File: src/rtl/pc_if.sv
// Bundle between the single-cycle core control/datapath and the PC unit.
// Use the slave modport on the PC unit and the master modport on the driving core logic.
interface pc_if #(
   parameter int CNT_W = 32
);
   logic             stall;
   logic             branch;
   logic             branch_ne;
   logic             zero;
   logic             jump;
   logic             jr;
   logic [15:0]      imm16;
   logic [25:0]      target26;
   logic [31:0]      rs_data;
   logic [31:0]      pc;
   logic [31:0]      pc_plus4;
   logic             halted;
   logic             misalign;
   logic [CNT_W-1:0] instr_cnt;

   modport master (
      output stall, branch, branch_ne, zero, jump, jr, imm16, target26, rs_data,
      input  pc, pc_plus4, halted, misalign, instr_cnt
   );

   modport slave (
      input  stall, branch, branch_ne, zero, jump, jr, imm16, target26, rs_data,
      output pc, pc_plus4, halted, misalign, instr_cnt
   );
endinterface

File: src/rtl/pc_unit.sv
// Program counter with next-PC selection, self-loop halt detection and a retired-instruction count.
// The pc output addresses instruction fetch; a halt freezes everything until reset.
//
// state  | meaning
// S_RUN  | fetching, PC advances every unstalled cycle
// S_HALT | self-loop seen, PC and count frozen until rst
module pc_unit #(
   parameter logic [31:0] RESET_PC = 32'h0000_0000,
   parameter int          CNT_W    = 32
) (
   input logic clk,
   input logic rst,
   pc_if.slave bus
);
   typedef enum logic {S_RUN = 1'b0, S_HALT = 1'b1} state_e;

   state_e           state_q, state_d;
   logic [31:0]      pc_q, pc_d;
   logic [CNT_W-1:0] cnt_q, cnt_d;
   logic             misalign_q, misalign_d;

   logic [31:0] pc_plus4;
   logic [31:0] br_tgt;
   logic [31:0] j_tgt;
   logic [31:0] jr_tgt;
   logic [31:0] next_pc;
   logic        taken;
   logic        advance;

   always_comb begin
      pc_plus4 = pc_q + 32'd4;
      taken    = bus.branch & (bus.branch_ne ? ~bus.zero : bus.zero);
      br_tgt   = pc_plus4 + {{14{bus.imm16[15]}}, bus.imm16, 2'b00};
      j_tgt    = {pc_plus4[31:28], bus.target26, 2'b00};
      jr_tgt   = {bus.rs_data[31:2], 2'b00};
      if (bus.jr)        next_pc = jr_tgt;
      else if (bus.jump) next_pc = j_tgt;
      else if (taken)    next_pc = br_tgt;
      else               next_pc = pc_plus4;
      advance  = (state_q == S_RUN) && !bus.stall;
   end

   always_ff @(posedge clk) begin
      if (rst) begin
         state_q    <= S_RUN;
         pc_q       <= RESET_PC;
         cnt_q      <= '0;
         misalign_q <= 1'b0;
      end else begin
         state_q    <= state_d;
         pc_q       <= pc_d;
         cnt_q      <= cnt_d;
         misalign_q <= misalign_d;
      end
   end

   always_comb begin
      state_d = state_q;
      if (advance && (next_pc == pc_q)) state_d = S_HALT;
   end

   // The self-loop instruction itself still retires; only later cycles are frozen.
   always_comb begin
      pc_d       = pc_q;
      cnt_d      = cnt_q;
      misalign_d = misalign_q;
      if (advance) begin
         pc_d  = next_pc;
         cnt_d = cnt_q + CNT_W'(1);
         if (bus.jr && (bus.rs_data[1:0] != 2'b00)) misalign_d = 1'b1;
      end
   end

   assign bus.pc        = pc_q;
   assign bus.pc_plus4  = pc_plus4;
   assign bus.halted    = (state_q == S_HALT);
   assign bus.misalign  = misalign_q;
   assign bus.instr_cnt = cnt_q;
endmodule

File: src/flat_wrapper.sv
// flat-port wrapper written by rule: the top's interface ports become plain ports
module pc_unit_flat 
#(
   parameter logic [31:0] RESET_PC = 32'h0000_0000,
   parameter int          CNT_W    = 32
)
  (clk, rst, bus_stall, bus_branch, bus_branch_ne, bus_zero, bus_jump, bus_jr, bus_imm16, bus_target26, bus_rs_data, bus_pc, bus_pc_plus4, bus_halted, bus_misalign, bus_instr_cnt);
  pc_if #(.CNT_W(CNT_W)) bus_i ();
  input logic clk;
  input logic rst;
  input wire logic [$bits(bus_i.stall)-1:0] bus_stall;
  input wire logic [$bits(bus_i.branch)-1:0] bus_branch;
  input wire logic [$bits(bus_i.branch_ne)-1:0] bus_branch_ne;
  input wire logic [$bits(bus_i.zero)-1:0] bus_zero;
  input wire logic [$bits(bus_i.jump)-1:0] bus_jump;
  input wire logic [$bits(bus_i.jr)-1:0] bus_jr;
  input wire logic [$bits(bus_i.imm16)-1:0] bus_imm16;
  input wire logic [$bits(bus_i.target26)-1:0] bus_target26;
  input wire logic [$bits(bus_i.rs_data)-1:0] bus_rs_data;
  output wire logic [$bits(bus_i.pc)-1:0] bus_pc;
  output wire logic [$bits(bus_i.pc_plus4)-1:0] bus_pc_plus4;
  output wire logic [$bits(bus_i.halted)-1:0] bus_halted;
  output wire logic [$bits(bus_i.misalign)-1:0] bus_misalign;
  output wire logic [$bits(bus_i.instr_cnt)-1:0] bus_instr_cnt;
  assign bus_i.stall = bus_stall;
  assign bus_i.branch = bus_branch;
  assign bus_i.branch_ne = bus_branch_ne;
  assign bus_i.zero = bus_zero;
  assign bus_i.jump = bus_jump;
  assign bus_i.jr = bus_jr;
  assign bus_i.imm16 = bus_imm16;
  assign bus_i.target26 = bus_target26;
  assign bus_i.rs_data = bus_rs_data;
  assign bus_pc = bus_i.pc;
  assign bus_pc_plus4 = bus_i.pc_plus4;
  assign bus_halted = bus_i.halted;
  assign bus_misalign = bus_i.misalign;
  assign bus_instr_cnt = bus_i.instr_cnt;
  pc_unit #(.RESET_PC(RESET_PC), .CNT_W(CNT_W)) u_core (.clk(clk), .rst(rst), .bus(bus_i));
endmodule
File: config.mk
export PLATFORM = asap7
export DESIGN_NAME = pc_unit_flat
export DESIGN_NICKNAME = d
export VERILOG_FILES = /design/src/rtl/pc_if.sv /design/src/rtl/pc_unit.sv /design/src/flat_wrapper.sv
export SDC_FILE = /design/constraint.sdc
export NUM_CORES = 1
export LEC_CHECK = 0
export BUFFER_PORTS_ARGS = -buffer_cell BUFx4_ASAP7_75t_R
export CORE_AREA = 1 1 16.4 16.6
export CORNER = TC
export CTS_CLUSTER_SIZE = 14
export DETAILED_ROUTE_END_ITERATION = 8
export DIE_AREA = 0 0 17.4 17.6
export PLACE_DENSITY = 0.79
export RECOVER_POWER = 25
export SLEW_MARGIN = 15
export SYNTH_ARGS = -nofsm -noshare
export SYNTH_HDL_FRONTEND = slang
export SYNTH_SLANG_ARGS = --single-unit
File: constraint.sdc
# times in ps, capacitances in fF
create_clock -name clk -period 838 [get_ports clk]
set_input_delay 83.8 -clock clk [delete_from_list [all_inputs] [get_ports clk]]
set_output_delay 83.8 -clock clk [all_outputs]
set_load 0.5 [all_outputs]
==> impl_metrics.py, run 1 <==
metrics = {
    "pwr": {
        "vdd_drop_max_uv": 1200,
        "p_int_uw": 235,
        "p_seq_share_pct": 29.7,
        "leakage_uw": 0.131,
        "clkPwrFrac_pct": 25.1,
        "switching_share_pct": 33.6,
        "p_switching_uw": 119,
        "power_frac_comb_pct": 45.1,
        "p_per_area_mw_per_mm2": 2410,
    },
    "place": {
        "port_buffers": 179,
        "dp_hpwl_um": 2750,
        "post-place-ws_ps": 96.0,
        "gp_congestion": 0.624,
    },
    "final_layout": {
        "drive_gt1_share_pct": 44.1,
        "layout_commonest_cell": "BUFx4",
        "fin_nets": 1318,
        "layout_common_cells": "BUFx4 (187), INVx1 (108), XNOR2x2 (82), DFFHQNx1 (66), NAND2x1 (65)",
        "antenna_cells": 0,
        "area_growth_syn_to_layout_pct": 15.3,
    },
    "detailed_routing": {
        "routedWlPerCell_um": 2.58,
        "dr_total_vias": 11300,
        "wl_m3_um": 1740,
        "wl_m2_um": 1220,
        "wl_m4_um": 409,
        "first_pass_iters": 6,
        "vias_per_cell": 8.36,
        "highest_layer": "M5",
        "drt_iter0_drc": 261,
        "routed_wl_um": 3500,
        "drc_errors": 0,
        "antenna_left": 0,
    },
    "logic_synthesis": {
        "ys_seq_area_share_pct": 15.1,
        "ys_seq_elements": 66,
        "synth_compound_gate_area_share_pct": 33.0,
        "synth_area_per_cell_sq_um": 0.115,
        "synth_comb_area_leader": "compound AO/OA/AOI/OAI gates",
        "syn_nets": 1193,
        "synth_cell_type_count": 39,
        "synth_fa_ha_area_share_pct": 0.732,
        "syn_inst": 1109,
        "synth_xor_area_share_pct": 11.3,
        "yosysWarningCount": 1,
        "yosys.area_share.simple_pct": 31.4,
        "synth_area_sq_um": 127,
    },
    "clock_network": {
        "postCtsHoldBufs": 0,
        "post_cts_resized": 0,
        "cts_tree": "built",
        "cts.htree.levels": 3,
        "cts_setup_buffers": 0,
        "cts-root-buf": "BUFx4",
        "cts_buffers": 9,
        "clock_latency_ps": 63,
        "clock-sinks": 66,
        "clk_pin_slew_worst_paths_ps": 23,
        "clock_path_buffers": 2,
    },
    "global_routing": {
        "grt_overflow_total": 0,
        "grt_max_degree": 43,
        "grt_usage_pct": 13.3,
        "grt_pass1_vias": 9915,
        "grt_pass1_wl_um": 5210,
    },
    "timing": {
        "post-route-period-util_pct": 88.3,
        "fin_crit_ps": 740,
        "rsz0062_at_grt": "false",
        "skew_ps": 3.97,
        "slew_viol_final": 0,
        "timing.final.ws_setup_ps": 97.9,
        "hold_violations": 0,
        "worstMarginPinSlew_ps": 210,
        "setup_tns_ps": 0,
        "max_freq_mhz": 1350,
        "setup_viol": 0,
        "max-slew-margin-rel_pct": 34.4,
    },
    "worst_setup_path": {
        "endpoint_kind": "flip-flop",
        "critPathArrivalTime_ps": 791,
        "cp_slowest_stage_delay_ps": 96,
        "path_cells": "OR5x1, NOR3x1, BUFx3, AO21x1, AOI221x1, AO221x1, AO32x1, AND3x1, OA211x2, OR3x1, XNOR2x2, AND5x1, AND5x1, AND5x1, AO32x1",
        "timing.critical_path.mode_cell": "AND5x1",
        "required_ps": 889,
        "crit_path_start_kind": "flip-flop",
        "crit_type": "reg2reg",
        "path_max_fanout": 11,
        "critical_path.slowest_cell": "OR5x1",
    },
    "worst_hold_path": {
        "hold_path.class": "in2reg",
    },
    "die": {
        "rows": 57,
        "coreArea_sq_um": 236,
        "ios": 180,
        "fp.dieH_um": 17.6,
        "die_w_um": 17.4,
        "die_area_sq_um": 306,
        "initial_utilization_pct": 54.0,
    },
    "status": {
        "status": "finished, final reports clean",
    },
    "run": {
        "max_cap_viol_count": 0,
    },
}
sequential cells by signal (all words and copies together) (netlist names):
register,count
u_core.bus.misalign,1
u_core.bus.pc,32
u_core.bus.halted,1
u_core.bus.instr_cnt,32
critical path: cells and delay by family (launching register included):
family / cells / cell delay (ps)
xor+xnor: 1 / 30
compound gates: 6 / 215
simple gates: 7 / 345
flops: 1 / 87
buf+inv: 1 / 42
power groups by stage:
| stage | Combinational (uW) | Sequential (uW) | Clock [uW] |
|---|---|---|---|
| 3_3_place_gp | 157 | 109 | 0 |
| 2_1_floorplan | 127 | 103 | 0 |
| 4_1_cts | 159 | 105 | 88.6 |
| 6_report | 160 | 105 | 88.9 |
| 3_5_place_dp | 158 | 109 | 0 |
| 5_1_grt | 165 | 105 | 92.2 |
worst paths after layout:
kind,from,to,slack [ps],cells after the start
max,u_core.bus.pc[2],u_core.bus.halted,98,15
min,rst,u_core.bus.pc[25],45,2
max reg2reg,u_core.bus.pc[2],u_core.bus.halted,98,15
min reg2reg,u_core.bus.pc[1],u_core.bus.pc[1],60,1
Yosys cell counts, drive strengths merged:
cell    instances  share of area [%]
AO222           1               0.14
AND4           19                1.5
MAJ             4               0.41
NOR3           11                1.4
NOR2           35                2.4
AOI211         14                1.9
AO21           60                4.1
AO211           7                1.3
AO32            9               0.82
OAI22           1               0.11
DFFHQN         66                 15
OA222           1               0.14
XOR2            7               0.88
OR5            11                1.0
AOI22           8               0.92
INV           108                3.7
OA21           50                4.0
OR2            38                2.6
OAI21          47                4.3
AO221          19                2.2
OA211          55                5.0
XNOR2          83                 10
BUF            83                4.7
AOI221          5               0.80
NAND3           7               0.88
AO31            7                1.3
AND3           60                4.1
NAND2          65                4.5
AOI21          20                1.8
AO22           11                1.1
AND5           11                1.0
OR4            50                4.0
FA              2               0.32
OA31           14                2.4
OR3            53                3.6
OA221           3               0.55
AND2           64                4.4
final cells by class:
cell class                      instances  area (sq um)
Sequential cell                        66          19.2
Tap cell                              114          3.32
Clock buffer                           15          2.30
Clock inverter                          1        0.0729
Fill cell                            1287          89.0
Timing Repair Buffer                  197          19.9
Inverter                              108          4.72
Multi-Input combinational cell        852          97.4
cells by family (layout without fill, tap and decap cells):
group | count (synthesis) | after routing
AOI/OAI and AO/OA | 332 | 332
xor gates and xnor gates | 90 | 90
adders and majority gates | 6 | 6
buffers and inverters | 191 | 321
DFF | 66 | 66
and+or+nand+nor | 424 | 424
per-stage QoR:
step / hold slack, ps / power [uW] / util (%) / instance area [sq um] / instances
6_report: 45.5 / 354 / 62.3 / 147 / 1353
3_3_place_gp: 58.9 / 266 / 61.3 / 145 / 1337
3_5_place_dp: 60.4 / 267 / 61.3 / 145 / 1337
5_1_grt: 43.2 / 363 / 62.3 / 147 / 1353
2_1_floorplan: 56.7 / 230 / - / 127 / 1109
4_1_cts: 42.9 / 352 / 62.3 / 147 / 1353
metal layers:
metal / global-route usage [%] / up-vias
M6: 0 / 0
M4: 2.71 / 139
M5: 3.36 / 0
M3: 28.6 / 855
M1: - / 4250
M2: 29.7 / 6065
M7: 0 / -
Note: power is estimated with default switching activity, not from simulation.
==> inputs of run 2 (changes only) <==
--- a/config.mk
+++ b/config.mk
@@ -9,4 +9,5 @@
 export CORE_AREA = 1 1 16.4 16.6
 export CORNER = TC
+export CTS_CLUSTER_DIAMETER = 10
 export CTS_CLUSTER_SIZE = 14
 export DETAILED_ROUTE_END_ITERATION = 8
==> constraint.sdc (replaced) <==
# times in ps, capacitances in fF
create_clock -name clk -period 838 [get_ports clk]
set_input_delay 125.7 -clock clk [delete_from_list [all_inputs] [get_ports clk]]
set_output_delay 125.7 -clock clk [all_outputs]
set_load 0.5 [all_outputs]
==> run 2 against run 1 <==
Against the previous run:
- via count fell by 0.19%
- total power up 0.48%
- core utilization hardly changed
- combinational power is essentially flat
- hold slack better by 13 ps
- cell count did not move
- clock skew is essentially flat
- sequential power about the same
- clock power increased by 2.6%
==> impl_metrics.py, run 2 (synthesis gave the netlist of run 1 again) <==
metrics = {
    "worst_setup_path": {
        "critPathArrivalTime_ps": 800,
        "path_max_fanout": 40,
        "crit_path_start_kind": "flip-flop",
        "required_ps": 888,
        "crit_type": "reg2reg",
        "endpoint_kind": "flip-flop",
    },
    "clock_network": {
        "clock-sinks": 66,
        "clock_path_buffers": 2,
        "clk_pin_slew_worst_paths_ps": 22,
        "cts.htree.levels": 3,
        "postCtsHoldBufs": 0,
        "post_cts_resized": 0,
        "clock_latency_ps": 63,
        "cts_tree": "built",
        "cts-root-buf": "BUFx4",
        "cts_buffers": 9,
        "cts_setup_buffers": 0,
    },
    "detailed_routing": {
        "antenna_left": 0,
        "routed_wl_um": 3430,
        "vias_per_cell": 8.34,
        "dr_total_vias": 11300,
        "wl_m3_um": 1700,
        "drc_errors": 0,
        "drt_iter0_drc": 289,
        "first_pass_iters": 4,
        "wl_m2_um": 1210,
        "wl_m4_um": 401,
        "routedWlPerCell_um": 2.54,
    },
    "final_layout": {
        "antenna_cells": 0,
        "final_util_pct": 62.3,
        "nFillCells": 1263,
        "final_area_sq_um": 147,
        "area_growth_syn_to_layout_pct": 15.3,
        "fin_nets": 1318,
        "layout_commonest_cell": "BUFx4",
        "layout_common_cells": "BUFx4 (187), INVx1 (108), XNOR2x2 (82), DFFHQNx1 (66), NAND2x1 (65)",
        "drive_gt1_share_pct": 44.1,
    },
    "place": {
        "port_buffers": 179,
        "postPlaceCellArea_sq_um": 145,
        "gp_congestion": 0.599,
        "dp_hpwl_um": 2700,
    },
    "pwr": {
        "clkPwrFrac_pct": 25.7,
        "switching_share_pct": 33.8,
        "total_power_uw": 355,
        "leakage_uw": 0.131,
        "p_seq_share_pct": 29.5,
        "p_per_area_mw_per_mm2": 2420,
        "power_frac_comb_pct": 44.9,
        "vdd_drop_max_uv": 1630,
        "p_switching_uw": 120,
        "p_int_uw": 235,
    },
    "die": {
        "initial_utilization_pct": 54.0,
        "die_area_sq_um": 306,
        "fp.dieH_um": 17.6,
        "rows": 57,
        "die_w_um": 17.4,
        "ios": 180,
        "coreArea_sq_um": 236,
    },
    "global_routing": {
        "grt_max_degree": 43,
        "grt_usage_pct": 13.2,
        "grt_overflow_total": 0,
        "grt_pass1_vias": 9984,
        "grt_pass1_wl_um": 5200,
    },
    "status": {
        "status": "finished, final reports clean",
    },
    "timing": {
        "hold_violations": 0,
        "post-route-period-util_pct": 89.4,
        "setup_viol": 0,
        "setup_tns_ps": 0,
        "max-slew-margin-rel_pct": 44.4,
        "skew_ps": 4.00,
        "worstMarginPinSlew_ps": 178,
        "max_freq_mhz": 1330,
        "slew_viol_final": 0,
        "fin_crit_ps": 749,
        "rsz0062_at_grt": "false",
    },
    "run": {
        "max_cap_viol_count": 0,
    },
    "worst_hold_path": {
        "hold_path.class": "reg2reg",
    },
}
run 2: final timing paths:
path,startpoint,to,slack [ps],cells after the start
setup / recovery,u_core.bus.pc[2],u_core.bus.halted,89,15
hold reg to reg,u_core.bus.pc[1],u_core.bus.pc[1],59,1
hold / removal,u_core.bus.pc[1],u_core.bus.pc[1],59,1
setup reg to reg,u_core.bus.pc[2],u_core.bus.halted,89,15
run 2: metal layers:
metal / vias up / part of all wire, % / track usage [%]
M3: 852 / 50 / 27.8
M7: - / 0 / 0
M4: 120 / 12 / 2.61
M2: 6066 / 35 / 30.2
M6: 0 / 0 / 0
M1: 4250 / - / -
M5: 0 / 3.5 / 3.05
run 2: cell type report:
type                    instances  area [sq um]  share of cell area (%)
clock inverters                 3         0.248                   0.169
well taps                     114          3.32                    2.26
flip-flops and latches         66          19.2                    13.1
clock buffers                  13          2.20                    1.50
repair buffers                197          19.9                    13.5
inverters                     108          4.72                    3.21
multi-input cells             852          97.4                    66.3
run 2: stage by stage:
step / hold slack, ps / setup slack [ps] / instances
2_1_floorplan: 56.7 / 107 / 1109
5_1_grt: 60.9 / 74.9 / 1353
3_5_place_dp: 59.6 / 53.5 / 1337
3_3_place_gp: 58.7 / 61.9 / 1337
4_1_cts: 59.3 / 97.7 / 1353
6_report: 58.7 / 88.5 / 1353
run 2: critical path, stage by stage, from the launching register on:
cell and delay, ps:
DFFHQNx1 90, OR5x1 101, OR4x1 52, BUFx3 52, OR4x1 59, XNOR2x2 43
OR3x1 33, OA21x2 18, OR3x1 34, OR4x1 46, OA211x2 42, AO221x1 39
XNOR2x2 32, AOI21x1 12, AND5x1 42, AO32x1 24
run 2: power by group through the flow:
stage / registers [uW] / clock network, uW / logic (uW)
finish: 105 / 91.2 / 160
global route: 105 / 94.1 / 165
CTS: 105 / 91.2 / 159
detailed placement: 108 / 0 / 158
global placement: 108 / 0 / 157
floorplan: 103 / 0 / 127
==> inputs of run 3 (changes only) <==
CORE_AREA = 1 1 14.9 22   (was 1 1 16.4 16.6)
DIE_AREA = 0 0 15.9 23   (was 0 0 17.4 17.6)
PLACE_DENSITY = default   (was 0.79)
PLACE_DENSITY_LB_ADDON = 0.25   (was default)
==> run 3 against run 2 <==
Against the previous run:
- maximum frequency is 1.6% lower
- total power hardly changed
- cell count is 3.0% higher
- core utilization is 11 points lower
- via count is 0.58% higher
- non-clock buffer count stayed put
- clock skew is 0.55 ps lower
- die area is 19% higher
- largest power group unchanged
- hold slack better by 1.9 ps
- setup slack worse by 12 ps
- sequential cell count stayed put
- cell area is 0.74% higher
==> impl_metrics.py, run 3 (synthesis gave the netlist of run 1 again) <==
metrics = {
    "timing": {
        "fin_crit_ps": 762,
        "slew_viol_final": 0,
        "max-slew-margin-rel_pct": 45.8,
        "max_freq_mhz": 1310,
        "post-route-period-util_pct": 90.9,
        "hold_violations": 0,
        "skew_ps": 3.45,
        "rsz0062_at_grt": "false",
        "setup_tns_ps": 0,
        "setup_viol": 0,
        "worstMarginPinSlew_ps": 174,
    },
    "run": {
        "max_cap_viol_count": 0,
    },
    "final_layout": {
        "drive_gt1_share_pct": 44.1,
        "fin_nets": 1318,
        "antenna_cells": 0,
        "final_area_sq_um": 148,
        "layout_common_cells": "BUFx4 (187), INVx1 (108), XNOR2x2 (82), DFFHQNx1 (66), NAND2x1 (65)",
        "layout_commonest_cell": "BUFx4",
        "area_growth_syn_to_layout_pct": 16.2,
    },
    "clock_network": {
        "post_cts_resized": 0,
        "clock_latency_ps": 62,
        "cts_tree": "built",
        "cts_buffers": 9,
        "clock-sinks": 66,
        "cts-root-buf": "BUFx4",
        "cts_setup_buffers": 0,
        "postCtsHoldBufs": 0,
        "clk_pin_slew_worst_paths_ps": 23,
        "clock_path_buffers": 2,
        "cts.htree.levels": 3,
    },
    "global_routing": {
        "grt_overflow_total": 0,
        "grt_max_degree": 42,
        "grt_usage_pct": 12.0,
        "grt_pass1_vias": 10200,
        "grt_pass1_wl_um": 5520,
    },
    "die": {
        "die_w_um": 15.9,
        "rows": 77,
        "coreArea_sq_um": 287,
        "initial_utilization_pct": 44.4,
        "die_area_sq_um": 366,
        "fp.dieH_um": 23,
        "ios": 180,
    },
    "pwr": {
        "vdd_drop_max_uv": 1150,
        "p_per_area_mw_per_mm2": 2400,
        "leakage_uw": 0.131,
    },
    "detailed_routing": {
        "first_pass_iters": 4,
        "vias_per_cell": 8.15,
        "routedWlPerCell_um": 2.70,
        "drt_iter0_drc": 271,
        "antenna_left": 0,
        "drc_errors": 0,
        "dr_total_vias": 11400,
        "routed_wl_um": 3760,
    },
    "worst_hold_path": {
        "min_path_cells": 1,
        "hold_end": "u_core.bus.pc[1]",
        "hold_path.class": "reg2reg",
        "hp-start": "u_core.bus.pc[1]",
    },
    "worst_setup_path": {
        "r2r_end": "u_core.bus.halted",
        "crit_family": "simple AND/OR/NAND/NOR gates",
        "critPathArrivalTime_ps": 811,
        "endpoint_kind": "flip-flop",
        "cp_slowest_stage_delay_ps": 101,
        "crit_path_start_kind": "flip-flop",
        "path_max_fanout": 40,
        "crit_type": "reg2reg",
        "timing.critical_path.mode_cell": "AND5x1",
        "required_ps": 887,
        "path_cells": "OR5x1, OR4x1, BUFx3, OR2x2, AO221x1, NAND2x1, AO32x1, AOI211x1, OA211x2, OR3x1, XNOR2x2, AND5x1, AND5x1, AND5x1, AO32x1",
        "r2r_cells": 15,
        "reg2reg_slack_ps": 76,
        "r2r_start": "u_core.bus.pc[2]",
        "critical_path.slowest_cell": "OR5x1",
        "path_buf_inv": 1,
    },
    "place": {
        "postPlaceCellArea_sq_um": 146,
        "port_buffers": 179,
        "dp_hpwl_um": 3000,
        "gp_congestion": 0.607,
    },
    "status": {
        "status": "finished, final reports clean",
    },
}
==> run 3: cell count changes in the layout (fill, tap and decap cells not counted) <==
cell    delta
BUFx4f     +2
BUFx10     -1
BUFx2      +1
INVx3      -1
INVx5      -1
==> run 3: how the worst max path moves through the flow <==
stage,to,from,depth (start not counted),slack (ps)
after floorplan,u_core.bus.instr_cnt[30],bus_stall,13,107
after global placement,u_core.bus.instr_cnt[30],bus_stall,14,62
after detailed placement,u_core.bus.instr_cnt[30],bus_stall,14,56
after CTS,u_core.bus.halted,u_core.bus.pc[2],17,93
after global routing,u_core.bus.halted,u_core.bus.pc[2],15,71
final,u_core.bus.halted,u_core.bus.pc[2],15,76
==> run 3: routing by layer <==
metal,up-vias,GRT usage [%],routed length [um]
M7,-,0,0
M1,4249,-,-
M3,744,27.0,2000
M5,0,3.80,169
M2,6230,24.5,1230
M4,130,2.42,356
M6,0,0,0
==> run 3: final cells by class <==
class                      count  area, sq um
sequential                    66         19.2
inverter                     108         4.72
fill                        1647          139
multi-input combinational    852         97.4
timing repair buffer         197         19.9
clock buffer                  15         2.30
clock inverter                 1       0.0729
tap                          154         4.49
==> run 3: power breakdown <==
part,internal (uW),total (uW),switching [uW]
logic,84.1,161,77.0
registers,96.8,105,8.04
clock network,53.8,89.4,35.5
==> run 3: metrics by stage <==
step                util, %  hold slack [ps]  std cells  power [uW]  setup WS, ps
finish                 51.5             60.6       1393         355          76.1
floorplan                 -             56.7       1109         230           107
detailed placement     50.7             60.1       1377         269          55.7
global placement       50.7             58.6       1377         268          61.7
global route           51.5             61.1       1393         364          70.9
CTS                    51.6             60.1       1393         354          92.7
